**config.mk**
```make
export PLATFORM = asap7
export DESIGN_NAME = tile_deck_shuffler_flat
export DESIGN_NICKNAME = d
export VERILOG_FILES = /design/src/rtl/tile_deck_shuffler_pkg.sv /design/src/rtl/tile_deck_shuffler_if.sv /design/src/rtl/tile_deck_shuffler_lfsr16.sv /design/src/rtl/tile_deck_shuffler.sv /design/src/flat_wrapper.sv
export SDC_FILE = /design/constraint.sdc
export NUM_CORES = 1
export LEC_CHECK = 0
export BUFFER_PORTS_ARGS = -buffer_cell BUFx2_ASAP7_75t_R
export CAP_MARGIN = 10
export CORE_MARGIN = 1.2
export CORE_UTILIZATION = 50
export CORNER = BC
export CTS_BUF_LIST = BUFx8_ASAP7_75t_R
export CTS_CLUSTER_SIZE = 20
export DETAILED_ROUTE_END_ITERATION = 7
export PLACE_DENSITY = 0.72
export REMOVE_ABC_BUFFERS = 1
export SLEW_MARGIN = 5
export SYNTH_ARGS = -nofsm -noshare
export SYNTH_HDL_FRONTEND = slang
export SYNTH_SLANG_ARGS = --single-unit
```
**constraint.sdc**
```tcl
# times in ps, capacitances in fF
create_clock -name CLOCK_50 -period 825 [get_ports CLOCK_50]
set_clock_uncertainty 10 [all_clocks]
set_input_delay 41.25 -clock CLOCK_50 [delete_from_list [all_inputs] [get_ports CLOCK_50]]
set_output_delay 41.25 -clock CLOCK_50 [all_outputs]
set_load 2 [all_outputs]
```
**src/rtl/tile_deck_shuffler_pkg.sv**
```systemverilog
// Shared tile-code layout, deck sizing defaults and shuffler FSM encoding.
// The game FSM imports the same field definitions so both sides agree on the layout.
package tile_deck_shuffler_pkg;

  localparam int DEF_N_TILES = 10;
  localparam int DEF_N_COLS  = 4;
  localparam int CODE_W      = 11;

  localparam int ROW_LSB   = 9;
  localparam int ROW_W     = 2;
  localparam int COL_LSB   = 7;
  localparam int COL_W     = 2;
  localparam int COLOR_LSB = 1;
  localparam int COLOR_W   = 6;
  localparam int FLIP_BIT  = 0;

  localparam logic [15:0] LFSR_MASK = 16'hB400;

  // Field order matches the bit offsets above: row in [10:9], flipped in [0].
  typedef struct packed {
    logic [ROW_W-1:0]   row;
    logic [COL_W-1:0]   col;
    logic [COLOR_W-1:0] color;
    logic               flip;
  } tile_t;

  typedef enum logic [2:0] {
    ST_IDLE,
    ST_INIT,
    ST_SHUFFLE,
    ST_STAMP,
    ST_DONE
  } state_e;

endpackage

```
**src/rtl/tile_deck_shuffler_if.sv**
```systemverilog
// Start request and deck result bus between the shuffler and the game FSM.
interface tile_deck_shuffler_if
  import tile_deck_shuffler_pkg::*;
#(
  parameter int N_TILES = DEF_N_TILES
) ();

  logic                        start;
  logic                        busy;
  logic                        done;
  logic                        deck_valid;
  logic [N_TILES*CODE_W-1:0]   deck_codes;

  modport master (output start, input busy, done, deck_valid, deck_codes);
  modport slave  (input start, output busy, done, deck_valid, deck_codes);

endinterface

```
**src/rtl/tile_deck_shuffler_lfsr16.sv**
```systemverilog
// Free-running 16-bit Galois LFSR (right shift); an all-zero seed is promoted to 1.
module lfsr16
  import tile_deck_shuffler_pkg::*;
#(
  parameter logic [15:0] SEED = 16'hACE1
) (
  input  logic        CLOCK_50,
  input  logic        reset,
  output logic [15:0] o_state
);

  localparam logic [15:0] INIT_VAL = (SEED == 16'h0000) ? 16'h0001 : SEED;

  logic [15:0] r_state;

  always_ff @(posedge CLOCK_50) begin
    if (reset) r_state <= INIT_VAL;
    else       r_state <= {1'b0, r_state[15:1]} ^ (r_state[0] ? LFSR_MASK : 16'h0000);
  end

  assign o_state = r_state;

endmodule

```
**src/rtl/tile_deck_shuffler.sv**
```systemverilog
// Builds a paired-colour deck, Fisher-Yates shuffles it one swap per cycle,
// stamps row/col from slot index and publishes it as a flat code bus.
module tile_deck_shuffler
  import tile_deck_shuffler_pkg::*;
#(
  parameter int          N_TILES   = DEF_N_TILES,
  parameter int          N_COLS    = DEF_N_COLS,
  parameter logic [15:0] LFSR_SEED = 16'hACE1
) (
  input  logic                  CLOCK_50,
  input  logic                  reset,
  tile_deck_shuffler_if.slave   bus
);

  localparam int IDX_W = 4;

  state_e                   r_state, w_next;
  logic [IDX_W-1:0]         r_idx;
  tile_t [N_TILES-1:0]      r_tiles;
  logic                     r_busy, r_done, r_valid;

  logic [15:0]              w_lfsr;
  logic [IDX_W:0]           w_span;
  logic [12:0]              w_prod;
  logic [IDX_W-1:0]         w_j;
  logic                     w_unused;

  lfsr16 #(.SEED(LFSR_SEED)) u_lfsr (
    .CLOCK_50 (CLOCK_50),
    .reset    (reset),
    .o_state  (w_lfsr)
  );

  // j = (lfsr[7:0] * (i+1)) >> 8 is always <= i, so no rejection loop is needed.
  assign w_span   = {1'b0, r_idx} + (IDX_W+1)'(1);
  assign w_prod   = {5'b0, w_lfsr[7:0]} * {8'b0, w_span};
  assign w_j      = w_prod[8 +: IDX_W];
  assign w_unused = ^{w_prod[12], w_prod[7:0], w_lfsr[15:8]};

  always_ff @(posedge CLOCK_50) begin
    if (reset) r_state <= ST_IDLE;
    else       r_state <= w_next;
  end

  always_comb begin
    w_next = r_state;
    case (r_state)
      ST_IDLE:    if (bus.start) w_next = ST_INIT;
      ST_INIT:    w_next = ST_SHUFFLE;
      ST_SHUFFLE: if (r_idx == IDX_W'(1)) w_next = ST_STAMP;
      ST_STAMP:   w_next = ST_DONE;
      ST_DONE:    w_next = ST_IDLE;
      default:    w_next = ST_IDLE;
    endcase
  end

  always_ff @(posedge CLOCK_50) begin
    if (reset) begin
      r_tiles <= '0;
      r_idx   <= '0;
      r_busy  <= 1'b0;
      r_done  <= 1'b0;
      r_valid <= 1'b0;
    end else begin
      r_done <= 1'b0;
      case (r_state)
        ST_INIT: begin
          for (int k = 0; k < N_TILES; k++) begin
            r_tiles[k] <= '{row: '0, col: '0, color: COLOR_W'((k >> 1) + 1), flip: 1'b0};
          end
          r_idx   <= IDX_W'(N_TILES - 1);
          r_valid <= 1'b0;
          r_busy  <= 1'b1;
        end
        ST_SHUFFLE: begin
          // Only colours move; slots keep their identity for the later stamp.
          for (int k = 0; k < N_TILES; k++) begin
            if (IDX_W'(k) == r_idx)
              r_tiles[k].color <= r_tiles[w_j].color;
            else if (IDX_W'(k) == w_j)
              r_tiles[k].color <= r_tiles[r_idx].color;
          end
          r_idx <= r_idx - IDX_W'(1);
        end
        ST_STAMP: begin
          for (int k = 0; k < N_TILES; k++) begin
            r_tiles[k].row  <= ROW_W'(k / N_COLS);
            r_tiles[k].col  <= COL_W'(k % N_COLS);
            r_tiles[k].flip <= 1'b0;
          end
        end
        ST_DONE: begin
          r_done  <= 1'b1;
          r_valid <= 1'b1;
          r_busy  <= 1'b0;
        end
        default: ;
      endcase
    end
  end

  assign bus.busy       = r_busy;
  assign bus.done       = r_done;
  assign bus.deck_valid = r_valid;
  assign bus.deck_codes = r_tiles;

endmodule

```
**src/flat_wrapper.sv**
```systemverilog
// flat-port wrapper written by rule: the top's interface ports become plain ports
module tile_deck_shuffler_flat import tile_deck_shuffler_pkg::*;
#(
  parameter int          N_TILES   = DEF_N_TILES,
  parameter int          N_COLS    = DEF_N_COLS,
  parameter logic [15:0] LFSR_SEED = 16'hACE1
)
  (CLOCK_50, reset, bus_start, bus_busy, bus_done, bus_deck_valid, bus_deck_codes);
  tile_deck_shuffler_if #(.N_TILES(N_TILES)) bus_i ();
  input  logic CLOCK_50;
  input  logic reset;
  input wire logic [$bits(bus_i.start)-1:0] bus_start;
  output wire logic [$bits(bus_i.busy)-1:0] bus_busy;
  output wire logic [$bits(bus_i.done)-1:0] bus_done;
  output wire logic [$bits(bus_i.deck_valid)-1:0] bus_deck_valid;
  output wire logic [$bits(bus_i.deck_codes)-1:0] bus_deck_codes;
  assign bus_i.start = bus_start;
  assign bus_busy = bus_i.busy;
  assign bus_done = bus_i.done;
  assign bus_deck_valid = bus_i.deck_valid;
  assign bus_deck_codes = bus_i.deck_codes;
  tile_deck_shuffler #(.N_TILES(N_TILES), .N_COLS(N_COLS), .LFSR_SEED(LFSR_SEED)) u_core (.CLOCK_50(CLOCK_50), .reset(reset), .bus(bus_i));
endmodule
```
# Yosys cells after proc, flatten, opt, wreduce, memory -nomap -nowiden
# Cells that the tools add are included.
[op_classes]
add_sub_neg = 2
n_mul = 1
magnitude_cmp = 2
eq_ne = 35
n_mux = 51
bitwise_logic = 1
reduce_logical = 17
[ops]
columns = ["op", "n"]
rows = [
  ["$mux W6", 20],
  ["$pmux W6 S2", 10],
  ["$bmux W11 S4", 2],
  ["$pmux W5 S2", 8],
  ["$eq A3 B4 Y1 const A", 8],
  ["$ne A3 B1 Y1 const B", 10],
  ["$reduce_and A2 Y1", 11],
  ["$eq A2 B4 Y1 const A", 4],
  ["$eq A4 B4 Y1 const A", 4],
  ["$mux W16", 1],
  ["$pmux W4 S2", 2],
  ["$xor A15 B16 Y16", 1],
  ["$mux W7", 2],
  ["$mul A8 B5 Y12", 1],
  ["$pmux W3 S4", 1],
  ["$lt A4 B5 Y1 const B", 2],
  ["$eq A1 B4 Y1 const A", 2],
  ["$logic_not A4 Y1", 2],
  ["$eq A3 B2 Y1 const B", 2],
  ["$mux W3", 2],
  ["$reduce_bool A2 Y1", 3],
  ["$add A4 B1 Y5 const B", 1],
  ["$eq A4 B1 Y1 const B", 1],
  ["$pmux W1 S2", 2],
  ["7 further kinds", 7],
]
[word_totals]
ff_bits = 130
output_inout_bits = 113
word_cells = 151

# Depth between registers and ports, before layout
# Gate-level depths: netlist (run 1).
[logic_depth]
ltp_word = 6
mapped_depth = 26

# Hierarchy
# Synthesis (run 1) repeated with hierarchy kept, for this count alone.
[unflattened]
hier_cells = 1004
area_unflattened_um2 = 113.491
[modules_own_cells]
columns = ["mod", "n_inst", "cells_each", "area_each_um2", "seq_area_each_um2"]
rows = [
  ["tile_deck_shuffler", 1, 951, 105.851, 20.704],
  ["lfsr16", 1, 53, 7.640, 4.666],
]

# Worst setup path after synthesis (run 1)
# OpenSTA, ideal clock, no wires.
[synth_timing]
kind = "register -> register"
start = "reg u_core.r_idx[1]"
end = "reg u_core.r_tiles, in the netlist u_core.bus.deck_codes[23]"
setup_time_ps = 15.4
arrival_ps = 584.2
required_ps = 799.6
setup_slack_ps = 215.4
stages_incl_launch_ff = 27
path_buffers = 5
period_less_slack_ps = 609.6
cell_sequence = "DFFHQNx1 > BUFx2 > BUFx2 > OR2x2 > BUFx2 > MAJx2 > INVx1 > OA21x2 > OA211x2 > INVx1 > FAx1 > INVx1 > FAx1 > XOR2x2 > AND2x2 > OA21x2 > NOR3x1 > OR3x1 > AO21x1 > BUFx2 > OA21x2 > OA211x2 > AO221x1 > OA211x2 > BUFx3 > AO221x1 > NAND2x1"
[synth_via]
elab_chain_len = 6
elab_cells_between_ends = 13
cone_classes = "add/sub (1); mul (1); eq/ne (3); mux (7); reduce/logical (1)"
[synth_lines]
columns = ["item", "line_no", "rtl"]
rows = [
  ["start: declaration", "tile_deck_shuffler.sv:18", "logic [IDX_W-1:0] r_idx;"],
  ["start signal: assignment", "tile_deck_shuffler.sv:71", "r_idx <= IDX_W'(N_TILES - 1);"],
  ["start signal: assignment", "tile_deck_shuffler.sv:83", "r_idx <= r_idx - IDX_W'(1);"],
  ["$add A4 B1 Y5", "tile_deck_shuffler.sv:35", "assign w_span = {1'b0, r_idx} + (IDX_W+1)'(1);"],
  ["$mul A8 B5 Y12", "tile_deck_shuffler.sv:36", "assign w_prod = {5'b0, w_lfsr[7:0]} * {8'b0, w_span};"],
  ["$bmux W11 S4", "tile_deck_shuffler.sv:79", "r_tiles[k].color <= r_tiles[w_j].color;"],
  ["$mux W7 (not written as such)", "tile_deck_shuffler.sv:79", ""],
  ["$mux W6", "tile_deck_shuffler.sv:78", "if (IDX_W'(k) == r_idx)"],
  ["$pmux W6 S2", "tile_deck_shuffler.sv:66", "case (r_state)"],
  ["end signal: indexed assignment", "tile_deck_shuffler.sv:69", "r_tiles[k] <= '{row: '0, col: '0, color: COLOR_W'((k >> 1) + 1), flip: 1'b0};"],
  ["end: declaration", "tile_deck_shuffler.sv:19", "tile_t [N_TILES-1:0] r_tiles;"],
]
# Parallel ways exist; a longest one is shown, timed or not. The select of a mux whose other input is x is not followed.
# A chain may end at the register's enable or synchronous reset.

# Worst setup path after layout (run 1)
[layout_timing]
start = "reg u_core.r_idx[2]"
end = "reg u_core.r_tiles, in the netlist u_core.bus.deck_codes[81]"
# The elaborated chain is that of the path after synthesis.

==> reports/results.md, run 1 <==
| Quantity | This run | Unit |
|:---|:---|:---|
| Number of levels in the clock H-tree | 3 | - |
| Clock period minus worst slack | 744 | ps |
| Reg area | 25.4 | um^2 |
| CTS Root Cell | BUFx8_ASAP7_75t_R | - |
| Count of pins over their slew limit | 0 | - |
| Count of hold-fix buffers inserted at cts | 0 | - |
| Die W | 17.4 | um |
| Clock latency reported for the late side of the worst-skew pair | 45 | ps |
| Height of the die | 17.4 | um |
| Area growth, synth to finish | 4.21 | % |
| Highest clock rate | 1340 | MHz |
| Area of the die | 301 | um^2 |
| Postcts setup bufs | 0 | - |
| Pre-CTS setup slack | 90.4 | ps |
| Setup TNS | 0 | ps |
| Final WL | 3040 | um |
| CORE AREA | 217 | um^2 |
| Peak ir drop on the vdd network | 2850 | uV |
| Final setup margin | 80.7 | ps |
| Worst-case hold slack | 22.4 | ps |
| Final net count | 1033 | - |
| Number of unique standard cell types used by synthesis | 44 | - |
| Max Cap Violations | 0 | - |
| Violation count after the first detailed-routing iteration | 304 | - |
| Number of nets still failing antenna checks after routing | 0 | - |
| Syn avg cell area | 0.111 | um^2 |
| Number of hold violations in the final report | 0 | - |
| Area of the multi-input gates | 72.2 | um^2 |
| Final design instance area without fill | 116 | um^2 |
| Unrepaired setup endpoints after global routing | no | - |
| Classification of the worst setup path | register to register | - |
| Final critical-path share of the clock period | 90.2 | % |
| Overall overflow remaining after global route | 0 | - |
| # resized after CTS | 0 | - |
| Site Rows | 54 | - |
| Routability congestion estimate | 0.619 | - |
| DRC violation count after routing | 0 | - |
| Worst slew margin | 50.6 | % |
| Synthesized netlist cell count | 1011 | - |
| Power per standard cell area | 6620 | nW/um^2 |
| Maximum clock path buffer count | 2 | - |
| Status | finished clean | - |
| First-pass GRT wire length | 4490 | um |
| Initial Util | 51.4 | % |
| Half-perimeter wire length of the detailed placement result | 2250 | um |
| Fill cell instance count of the final layout | 1269 | - |
| Critical Path AT | 777 | ps |
| Setup violations, final | 0 | - |
| CTS tree | done | - |
| Number of buffers inserted during clock tree synthesis | 9 | - |
| Number of port buffers | 80 | - |
| Most common library cell in the layout ignoring fill and taps | INVx1_ASAP7_75t_R | - |
| Setup crit start kind | register | - |
| Req. time, crit path | 858 | ps |
| Total number of vias | 9425 | - |
| Register bit total from synthesis | 87 | - |
| Antenna diode count | 0 | - |
| Vias per inst | 8.32 | - |
| Length of the first detailed-routing pass in iterations | 4 | - |
| CTS clock-pin slew for the worst setup and hold paths | 16 | ps |
| Post-synthesis sequential area ratio | 22.7 | % |
| Static power due to leakage | 81.1 | nW |
| Avg WL per Cell | 2.68 | um |
| Slew at the pin closest to its max-slew limit | 158 | ps |
| Clock net sink count | 87 | - |
| Kind of end point of the critical path | register | - |
| Ratio of cells with drive above 1 in the final layout | 36.5 | % |
| Top-level port count | 116 | - |
| Total GRT Usage | 11.8 | % |
| DP Area | 113 | um^2 |
| Critical Path Fanout Max | 24 | - |
| Yosys warning total | 1 | - |
| Fraction of synthesis flops using an asynchronous set or reset pin | 0 | % |
| Dominant synthesized flop cell | DFFHQNx1_ASAP7_75t_R | - |
| Number of global-route vias before repair | 7977 | - |
| Type of the most critical hold path | register to register | - |
| Maximum number of pins on one net before global-route repair | 62 | - |
| Summed instance area of the synthesized netlist | 112 | um^2 |
| Top library cells by usage in the layout, fill and taps aside | INVx1_ASAP7_75t_R (109), OA21x2_ASAP7_75t_R (99), DFFHQNx1_ASAP7_75t_R (86) | - |
[routing by layer]
metal  vias up  wire, um  global-route usage [%]
M7           -         0                       0
M6           0         0                       0
M5           0        88                    2.25
M4         127       446                    4.23
M3         850      1450                    23.6
M2        5019      1050                    27.3
M1        3429         -                       -
[synth_stat cells, types with 9 or more instances]
master | number | area [um^2]
AO32x1_ASAP7_75t_R | 14 | 1.63
OR4x1_ASAP7_75t_R | 21 | 2.14
AND4x1_ASAP7_75t_R | 10 | 1.02
DFFHQNx1_ASAP7_75t_R | 87 | 25.4
FAx1_ASAP7_75t_R | 10 | 2.04
OR2x2_ASAP7_75t_R | 24 | 2.10
AO21x1_ASAP7_75t_R | 74 | 6.47
INVx1_ASAP7_75t_R | 109 | 4.77
BUFx2_ASAP7_75t_R | 107 | 7.80
OAI21x1_ASAP7_75t_R | 9 | 1.05
OR3x1_ASAP7_75t_R | 39 | 3.41
AND2x2_ASAP7_75t_R | 53 | 4.64
AOI21x1_ASAP7_75t_R | 19 | 2.22
AO221x1_ASAP7_75t_R | 20 | 2.92
AND3x1_ASAP7_75t_R | 41 | 3.59
OA211x2_ASAP7_75t_R | 53 | 6.18
NAND2x1_ASAP7_75t_R | 65 | 5.69
BUFx3_ASAP7_75t_R | 10 | 0.875
OA21x2_ASAP7_75t_R | 99 | 10.1
NOR2x1_ASAP7_75t_R | 69 | 6.04
[kinds of logic after synthesis]
group,Yosys count,share of synthesized area (%)
flops,87,22.7
fa+ha+maj,18,2.77
buf+inv,231,12.7
simple gates,334,27.1
xor+xnor,14,2.01
other cells,1,0.0391
compound gates,326,32.7
[report_power, final]
| part | switching, W | total, W | internal, W |
|---|---|---|---|
| registers | 0.0000119 | 0.000183 | 0.000171 |
| logic | 0.000266 | 0.000454 | 0.000188 |
| clock network | 0.0000753 | 0.000134 | 0.0000587 |
| total | 0.000353 | 0.000771 | 0.000418 |
[sequential cells by signal, summed over array words and instances (netlist names)]
| signal | cells |
|---|---|
| u_core.bus.done | 1 |
| u_core.bus.deck_valid | 1 |
| u_core.bus.busy | 1 |
| u_core.u_lfsr.o_state | 16 |
| u_core.r_idx | 4 |
| u_core.r_state | 3 |
| u_core.bus.deck_codes | 61 |
[per-stage QoR]
| stage | utilization, % | instances | power [W] |
|---|---|---|---|
| final | 53.6 | 1133 | 0.000771 |
| after floorplan | - | 923 | 0.000559 |
| after global routing | 53.6 | 1133 | 0.000785 |
| after detailed placement | 52.2 | 1117 | 0.000632 |
| after CTS | 53.6 | 1133 | 0.000760 |
| after global placement | 52.2 | 1117 | 0.000630 |
[path summary, 6_finish.rpt]
path / slack, ps / cells after the start / endpoint / start
max: 81 / 18 / u_core.bus.deck_codes[81]$_SDFFE_PP0P_ / u_core.r_idx[2]$_SDFFE_PP0P_
min reg2reg: 22 / 1 / u_core.u_lfsr.o_state[11]$_SDFF_PP1_ / u_core.u_lfsr.o_state[12]$_SDFF_PP0_
max reg2reg: 81 / 18 / u_core.bus.deck_codes[81]$_SDFFE_PP0P_ / u_core.r_idx[2]$_SDFFE_PP0P_
min: 22 / 1 / u_core.u_lfsr.o_state[11]$_SDFF_PP1_ / u_core.u_lfsr.o_state[12]$_SDFF_PP0_
[critical path: stages, from the launching register on]
cell and delay [ps]:
DFFHQNx1_ASAP7_75t_R 79, NOR3x1_ASAP7_75t_R 63, NAND2x1_ASAP7_75t_R 36, OA21x2_ASAP7_75t_R 22, OA211x2_ASAP7_75t_R 19, INVx1_ASAP7_75t_R 10, FAx1_ASAP7_75t_R 48, FAx1_ASAP7_75t_R 101
INVx1_ASAP7_75t_R 13, OR4x1_ASAP7_75t_R 26, OA21x2_ASAP7_75t_R 22, AO21x1_ASAP7_75t_R 17, OA33x2_ASAP7_75t_R 49, NAND2x1_ASAP7_75t_R 62, AO221x1_ASAP7_75t_R 34, AOI22x1_ASAP7_75t_R 9
OR4x1_ASAP7_75t_R 53, OA211x2_ASAP7_75t_R 35, AO21x1_ASAP7_75t_R 17
[area by class of cell]
cell class                      instances  area share (%)
Clock inverter                          7            1.31
Timing Repair Buffer                   86            5.46
Tie cell                               35            1.31
Multi-Input combinational cell        692            62.0
Tap cell                              108            2.70
Inverter                              109            4.09
Clock buffer                            9            1.35
Sequential cell                        87            21.8
Note: power is estimated with default switching activity, not from simulation.
==> inputs of run 2 (changes only) <==
--- a/config.mk
+++ b/config.mk
@@ -7,6 +7,7 @@
 export LEC_CHECK = 0
 export BUFFER_PORTS_ARGS = -buffer_cell BUFx2_ASAP7_75t_R
 export CAP_MARGIN = 10
+export CORE_ASPECT_RATIO = 0.8
 export CORE_MARGIN = 1.2
 export CORE_UTILIZATION = 50
 export CORNER = BC
==> run 2 against run 1 <==
Against the previous run: final area shrank 0.20%; critical path type unchanged; critical path depth is the same; sequential cell count is the same.
==> reports/results.md, run 2 (same netlist as run 1, synthesis figures left out) <==
| Quantity | This run | Unit | Delta |
|:---|:---|:---|:---|
| Number of port buffers | 80 | - | unchanged |
| Top-level port count | 116 | - | unchanged |
| Gate power share | 59.8 | % | +0.9 points |
| Avg WL per Cell | 2.73 | um | +1.9% |
| Maximum clock path buffer count | 2 | - | unchanged |
| Length of the first detailed-routing pass in iterations | 4 | - | unchanged |
| Cell-internal power | 0.000422 | W | +0.85% |
| Number of levels in the clock H-tree | 3 | - | unchanged |
| Area of the die | 302 | um^2 | +0.15% |
| Number of nets still failing antenna checks after routing | 0 | - | unchanged |
| Worst slew margin | 49.4 | % | -1.2 points |
| Die W | 19.1 | um | +10% |
| Total GRT Usage | 12.0 | % | +0.22 points |
| Initial Util | 51.9 | % | +0.42 points |
| CORE AREA | 216 | um^2 | -0.80% |
| Pre-CTS setup slack | 74.3 | ps | -16.1 ps |
| Startpoint of the worst-slack reg-to-reg timing path | u_core.r_idx[2]$_SDFFE_PP0P_ | - |  |
| Vias per inst | 8.58 | - | +3.2% |
| Max Cap Violations | 0 | - | unchanged |
| Unrepaired setup endpoints after global routing | no | - |  |
| Area growth, synth to finish | 4.00 | % |  |
| DRC violation count after routing | 0 | - | unchanged |
| Clock latency reported for the late side of the worst-skew pair | 44 | ps | about the same |
| Height of the die | 15.8 | um | -9.1% |
| Kind of end point of the critical path | register | - |  |
| Critical Path AT | 787 | ps | +10 ps |
| Launch instance of the worst min-delay path | u_core.u_lfsr.o_state[8]$_SDFF_PP0_ | - |  |
| Fill cell instance count of the final layout | 1188 | - | -6.4% |
| Final net count | 1032 | - | -0.097% |
| Status | finished clean | - |  |
| Setup crit start kind | register | - |  |
| First-pass GRT wire length | 4560 | um | +1.5% |
| Worst Setup SP | u_core.r_idx[2]$_SDFFE_PP0P_ | - |  |
| Number of global-route vias before repair | 8065 | - | +1.1% |
| DP Area | 113 | um^2 | -0.46% |
| Count of hold-fix buffers inserted at cts | 0 | - | unchanged |
| CTS tree | done | - |  |
| Peak ir drop on the vdd network | 5800 | uV | +100% |
| Number of buffers inserted during clock tree synthesis | 9 | - | unchanged |
| Classification of the worst setup path | register to register | - |  |
| Half-perimeter wire length of the detailed placement result | 2280 | um | +1.4% |
| Final Non-Filler Cells | 1120 | - | -1.1% |
| Power per standard cell area | 6660 | nW/um^2 | +0.65% |
| Slew at the pin closest to its max-slew limit | 162 | ps | +3.79 ps |
| Req. time, crit path | 855 | ps | -3 ps |
| Number of hold violations in the final report | 0 | - | unchanged |
| # resized after CTS | 0 | - | unchanged |
| Final setup margin | 67.3 | ps | -13.4 ps |
| Clock period minus worst slack | 758 | ps | +13.4 ps |
| Switching pwr | 0.000353 | W | about the same |
| Overall overflow remaining after global route | 0 | - | unchanged |
| Final core utilization | 53.9 | % | +0.33 points |
| Highest clock rate | 1320 | MHz | -1.8% |
| Top library cells by usage in the layout, fill and taps aside | INVx1_ASAP7_75t_R (109), OA21x2_ASAP7_75t_R (99), DFFHQNx1_ASAP7_75t_R (86) | - |  |
| Postcts setup bufs | 0 | - | unchanged |
| Setup violations, final | 0 | - | unchanged |
| Final critical-path share of the clock period | 91.8 | % | +1.6 points |
| Clock net sink count | 87 | - | unchanged |
| Violation count after the first detailed-routing iteration | 387 | - | +27% |
| Most common library cell in the layout ignoring fill and taps | INVx1_ASAP7_75t_R | - |  |
| Number of flip-flops in the largest register | 61 | - | unchanged |
| Maximum number of pins on one net before global-route repair | 47 | - | -24% |
| Proportion of power drawn by the clock network | 16.4 | % | -1.0 points |
| Count of pins over their slew limit | 0 | - | unchanged |
| Total number of vias | 9612 | - | +2.0% |
| Sw frac | 45.6 | % | -0.21 points |
| Ratio of cells with drive above 1 in the final layout | 36.4 | % | -0.062 points |
| CTS clock-pin slew for the worst setup and hold paths | 15 | ps | about the same |
| Cell Count Post-Placement | 1103 | - | -1.3% |
| Final WL | 3060 | um | +0.72% |
| Type of the most critical hold path | register to register | - |  |
| Final design instance area without fill | 116 | um^2 | -0.20% |
| Part of the total power dissipated in sequential elements | 23.8 | % | about the same |
| Static power due to leakage | 81.0 | nW | about the same |
| Site Rows | 48 | - | -11% |
| Routability congestion estimate | 0.608 | - | -1.8% |
| Antenna diode count | 0 | - | unchanged |
| Critical Path Fanout Max | 24 | - | unchanged |
| CTS Root Cell | BUFx8_ASAP7_75t_R | - |  |
| Setup TNS | 0 | ps | unchanged |
==> run 2: cell types whose count changed in the layout (fill, tap and decap cells not counted), sizes merged <==
cell     before  now
CKINVDC       3    4
INV         113  112
BUF          95   94
==> run 2: worst paths after layout <==
path,end,slack (ps),cells after the start
worst min-delay path,u_core.u_lfsr.o_state[7]$_SDFF_PP1_,21,1
worst min register to register,u_core.u_lfsr.o_state[7]$_SDFF_PP1_,21,1
worst max register to register,u_core.bus.deck_codes[69]$_SDFFE_PP0P_,67,18
worst max-delay path,u_core.bus.deck_codes[69]$_SDFFE_PP0P_,67,18
==> run 2: metal layers <==
metal,up-vias,track usage [%],wire length [um]
M4,89,6.27,630
M6,0,0,0
M7,-,0,0
M1,3428,-,-
M3,1053,20.3,1250
M2,5040,31.0,1130
M5,2,1.48,56
==> run 2: per-stage QoR <==
| stage | power, W | hold WS [ps] |
|---|---|---|
| 2_1_floorplan | 0.000559 | 20.4 |
| 3_3_place_gp | 0.000631 | 20.6 |
| 3_5_place_dp | 0.000632 | 20.9 |
| 4_1_cts | 0.000756 | 20.0 |
| 5_1_grt | 0.000789 | 21.3 |
| 6_report | 0.000775 | 20.9 |
==> run 2: power groups by stage <==
stage | registers [W] | clock network (W) | logic (W)
after floorplan | 0.000191 | 0 | 0.000368
after global placement | 0.000190 | 0 | 0.000441
after detailed placement | 0.000190 | 0 | 0.000442
after CTS | 0.000184 | 0.000127 | 0.000444
after global routing | 0.000185 | 0.000132 | 0.000472
final | 0.000184 | 0.000127 | 0.000463
==> run 2: layout make-up <==
type	instances	area [um^2]	area share, %
Sequential cell	87	25.4	21.8
Clock inverter	7	1.56	1.34
Clock buffer	9	1.57	1.35
Timing Repair Buffer	85	6.44	5.54
Multi-Input combinational cell	692	72.2	62.1
Tap cell	96	2.80	2.41
Inverter	109	4.77	4.10
Tie cell	35	1.53	1.32
==> run 2: critical path, cell delays in order, from the launching register on <==
cell                  delay (ps)
DFFHQNx1_ASAP7_75t_R          79
NOR3x1_ASAP7_75t_R            65
NAND2x1_ASAP7_75t_R           37
OA21x2_ASAP7_75t_R            22
OA211x2_ASAP7_75t_R           19
INVx1_ASAP7_75t_R             10
FAx1_ASAP7_75t_R              49
FAx1_ASAP7_75t_R             104
INVx1_ASAP7_75t_R             14
OR4x1_ASAP7_75t_R             26
OA21x2_ASAP7_75t_R            22
AO21x1_ASAP7_75t_R            17
OA33x2_ASAP7_75t_R            51
NAND2x1_ASAP7_75t_R           65
AO221x1_ASAP7_75t_R           34
AOI22x1_ASAP7_75t_R           12
OR4x1_ASAP7_75t_R             54
OA211x2_ASAP7_75t_R           31
OA21x2_ASAP7_75t_R            17
==> inputs of run 3 (changes only) <==
==> constraint.sdc (replaced) <==
# times in ps, capacitances in fF
create_clock -name CLOCK_50 -period 755 [get_ports CLOCK_50]
set_clock_uncertainty 10 [all_clocks]
set_input_delay 37.75 -clock CLOCK_50 [delete_from_list [all_inputs] [get_ports CLOCK_50]]
set_output_delay 37.75 -clock CLOCK_50 [all_outputs]
set_load 2 [all_outputs]
==> run 3 against run 2 <==
Against the previous run: power increased by 8.0%; clock power grew 14%; sequential cell count did not move; global-route usage grew 0.22 points; count of clock-buffer cells in the layout is the same; sequential power increased by 9%; combinational power up 6.3%.
==> reports/results.md, run 3 (same netlist as run 1, synthesis figures left out) <==
| Quantity | This run | Unit | Delta |
|:---|:---|:---|:---|
| DRC violation count after routing | 0 | - | unchanged |
| Kind of end point of the critical path | register | - |  |
| CORE AREA | 216 | um^2 | unchanged |
| Highest clock rate | 1440 | MHz | +9.2% |
| Clock latency reported for the late side of the worst-skew pair | 45 | ps | about the same |
| Final Non-Filler Cells | 1123 | - | +0.27% |
| Postcts setup bufs | 0 | - | unchanged |
| First-pass GRT wire length | 4620 | um | +1.4% |
| Hold Path Stages | 4 | - | +3 |
| Ratio of cells with drive above 1 in the final layout | 36.6 | % | +0.19 points |
| Length of the first detailed-routing pass in iterations | 4 | - | unchanged |
| Number of levels in the clock H-tree | 3 | - | unchanged |
| Final WL | 3140 | um | +2.5% |
| Area of the die | 302 | um^2 | unchanged |
| Half-perimeter wire length of the detailed placement result | 2360 | um | +3.6% |
| Most common library cell in the layout ignoring fill and taps | INVx1_ASAP7_75t_R | - |  |
| Startpoint of the worst-slack reg-to-reg timing path | u_core.r_idx[2]$_SDFFE_PP0P_ | - |  |
| Avg WL per Cell | 2.80 | um | +2.3% |
| Height of the die | 15.8 | um | unchanged |
| Count of pins over their slew limit | 0 | - | unchanged |
| CTS Root Cell | BUFx8_ASAP7_75t_R | - |  |
| Number of nets still failing antenna checks after routing | 0 | - | unchanged |
| Overall overflow remaining after global route | 0 | - | unchanged |
| Number of hold violations in the final report | 0 | - | unchanged |
| Unrepaired setup endpoints after global routing | no | - |  |
| Ordered list of cells on the worst path | BUFx3 > OA21x2 > OR3x1 > OR3x1 > INVx1 > FAx1 > FAx1 > INVx1 > OR4x1 > OA21x2 > AO21x1 > OA33x2 > NAND2x1 > AO221x1 > AOI22x1 > OR4x1 > OA211x2 > AO21x1 | - |  |
| Top library cells by usage in the layout, fill and taps aside | INVx1_ASAP7_75t_R (109), OA21x2_ASAP7_75t_R (99), DFFHQNx1_ASAP7_75t_R (86) | - |  |
| Number of flip-flops in the largest register | 61 | - | unchanged |
| Antenna diode count | 0 | - | unchanged |
| Req. time, crit path | 787 | ps | -68 ps |
| Static power due to leakage | 81.3 | nW | +0.33% |
| Top Family by Delay on Critical Path | compound AO/OA/AOI/OAI gates | - |  |
| Total GRT Usage | 12.3 | % | +0.22 points |
| Stages on the worst setup path | 18 | - | unchanged |
| Endpoint of the most critical setup path | u_core.bus.deck_codes[79]$_SDFFE_PP0P_ | - |  |
| Critical Path AT | 726 | ps | -62 ps |
| Worst Setup SP | u_core.r_idx[2]$_SDFFE_PP0P_ | - |  |
| Crit path buf inv count | 3 | - | +1 |
| Cell Count Post-Placement | 1107 | - | +0.36% |
| Register-to-register setup slack | 61 | ps | -6 ps |
| Critical Path Fanout Max | 24 | - | unchanged |
| Setup crit start kind | register | - |  |
| # resized after CTS | 0 | - | unchanged |
| DP Area | 113 | um^2 | +0.31% |
| Final critical-path share of the clock period | 91.9 | % | about the same |
| Maximum number of pins on one net before global-route repair | 48 | - | +2.1% |
| Clock period minus worst slack | 694 | ps | -63.7 ps |
| Setup violations, final | 0 | - | unchanged |
| Worst slew margin | 57.1 | % | +7.7 points |
| Delay of the slowest cell on the worst path | 103 | ps | about the same |
| Number of port buffers | 80 | - | unchanged |
| Final design instance area without fill | 116 | um^2 | +0.15% |
| Setup TNS | 0 | ps | unchanged |
| Count of hold-fix buffers inserted at cts | 0 | - | unchanged |
| Type of the most critical hold path | input port to register | - |  |
| Initial Util | 51.9 | % | unchanged |
| Maximum clock path buffer count | 2 | - | unchanged |
| Routability congestion estimate | 0.637 | - | +4.9% |
| Final net count | 1035 | - | +0.29% |
| Die W | 19.1 | um | unchanged |
| Clock net sink count | 87 | - | unchanged |
| Worst-case hold slack | 17.6 | ps | -3.37 ps |
| Slowest cell on the critical path | FAx1_ASAP7_75t_R | - |  |
| Classification of the worst setup path | register to register | - |  |
| Total number of vias | 9675 | - | +0.66% |
| Max Cap Violations | 0 | - | unchanged |
| Number of buffers inserted during clock tree synthesis | 9 | - | unchanged |
| Violation count after the first detailed-routing iteration | 325 | - | -16% |
| Number of global-route vias before repair | 8011 | - | -0.67% |
| Slew at the pin closest to its max-slew limit | 137 | ps | -24.5 ps |
| Status | finished clean | - |  |
| Power per standard cell area | 7190 | nW/um^2 | +7.8% |
| Peak ir drop on the vdd network | 3430 | uV | -41% |
| Vias per inst | 8.62 | - | +0.39% |
| R2r endpoint | u_core.bus.deck_codes[79]$_SDFFE_PP0P_ | - |  |
| Top-level port count | 116 | - | unchanged |
| CTS clock-pin slew for the worst setup and hold paths | 17 | ps | +2 ps |
| Final core utilization | 54.0 | % | +0.081 points |
| CTS tree | done | - |  |
| Area growth, synth to finish | 4.16 | % |  |
| Site Rows | 48 | - | unchanged |
| FF-to-FF path depth | 18 | - | unchanged |
[run 3: worst min-delay path by stage]
| stage | start | end | slack [ps] |
|---|---|---|---|
| finish | bus_start | u_core.r_state[0]$_SDFFE_PP0P_ | 18 |
| CTS | bus_start | u_core.r_state[0]$_SDFFE_PP0P_ | 15 |
| detailed placement | u_core.u_lfsr.o_state[12]$_SDFF_PP0_ | u_core.u_lfsr.o_state[11]$_SDFF_PP1_ | 21 |
| global placement | u_core.u_lfsr.o_state[8]$_SDFF_PP0_ | u_core.u_lfsr.o_state[7]$_SDFF_PP1_ | 21 |
| global route | bus_start | u_core.r_state[0]$_SDFFE_PP0P_ | 18 |
| floorplan | u_core.u_lfsr.o_state[12]$_SDFF_PP0_ | u_core.u_lfsr.o_state[11]$_SDFF_PP1_ | 20 |
[run 3: per-stage QoR]
step / total power [W] / worst slack [ps]
final: 0.000837 / 61.1
after global routing: 0.000853 / 43.1
after CTS: 0.000826 / 71.1
after detailed placement: 0.000686 / 70.1
after global placement: 0.000685 / 81.4
after floorplan: 0.000611 / -56.0
[run 3: where the power goes]
part	total [W]	internal, W	switching (W)
clock network	0.000145	0.0000635	0.0000813
logic	0.000492	0.000205	0.000287
registers	0.000200	0.000187	0.0000130
total	0.000837	0.000455	0.000381
[run 3: layout make-up]
class / count / area, um^2
timing repair buffer: 88 / 6.53
clock inverter: 7 / 1.65
tie: 35 / 1.53
multi-input combinational: 692 / 72.2
clock buffer: 9 / 1.57
inverter: 109 / 4.77
tap: 96 / 2.80
fill: 1193 / 99.1
sequential: 87 / 25.4
[run 3: worst min-delay path, cell delays in order]
cell and delay, ps:
BUFx2_ASAP7_75t_R 10, AND2x2_ASAP7_75t_R 12, AO21x1_ASAP7_75t_R 12, AND4x1_ASAP7_75t_R 12
[run 3: per-layer routing]
layer / routed length, um / track usage (%)
M2: 1150 / 31.6
M3: 1280 / 20.0
M4: 649 / 7.19
M5: 57 / 1.60
M6: 6 / 0
M7: 0 / 0
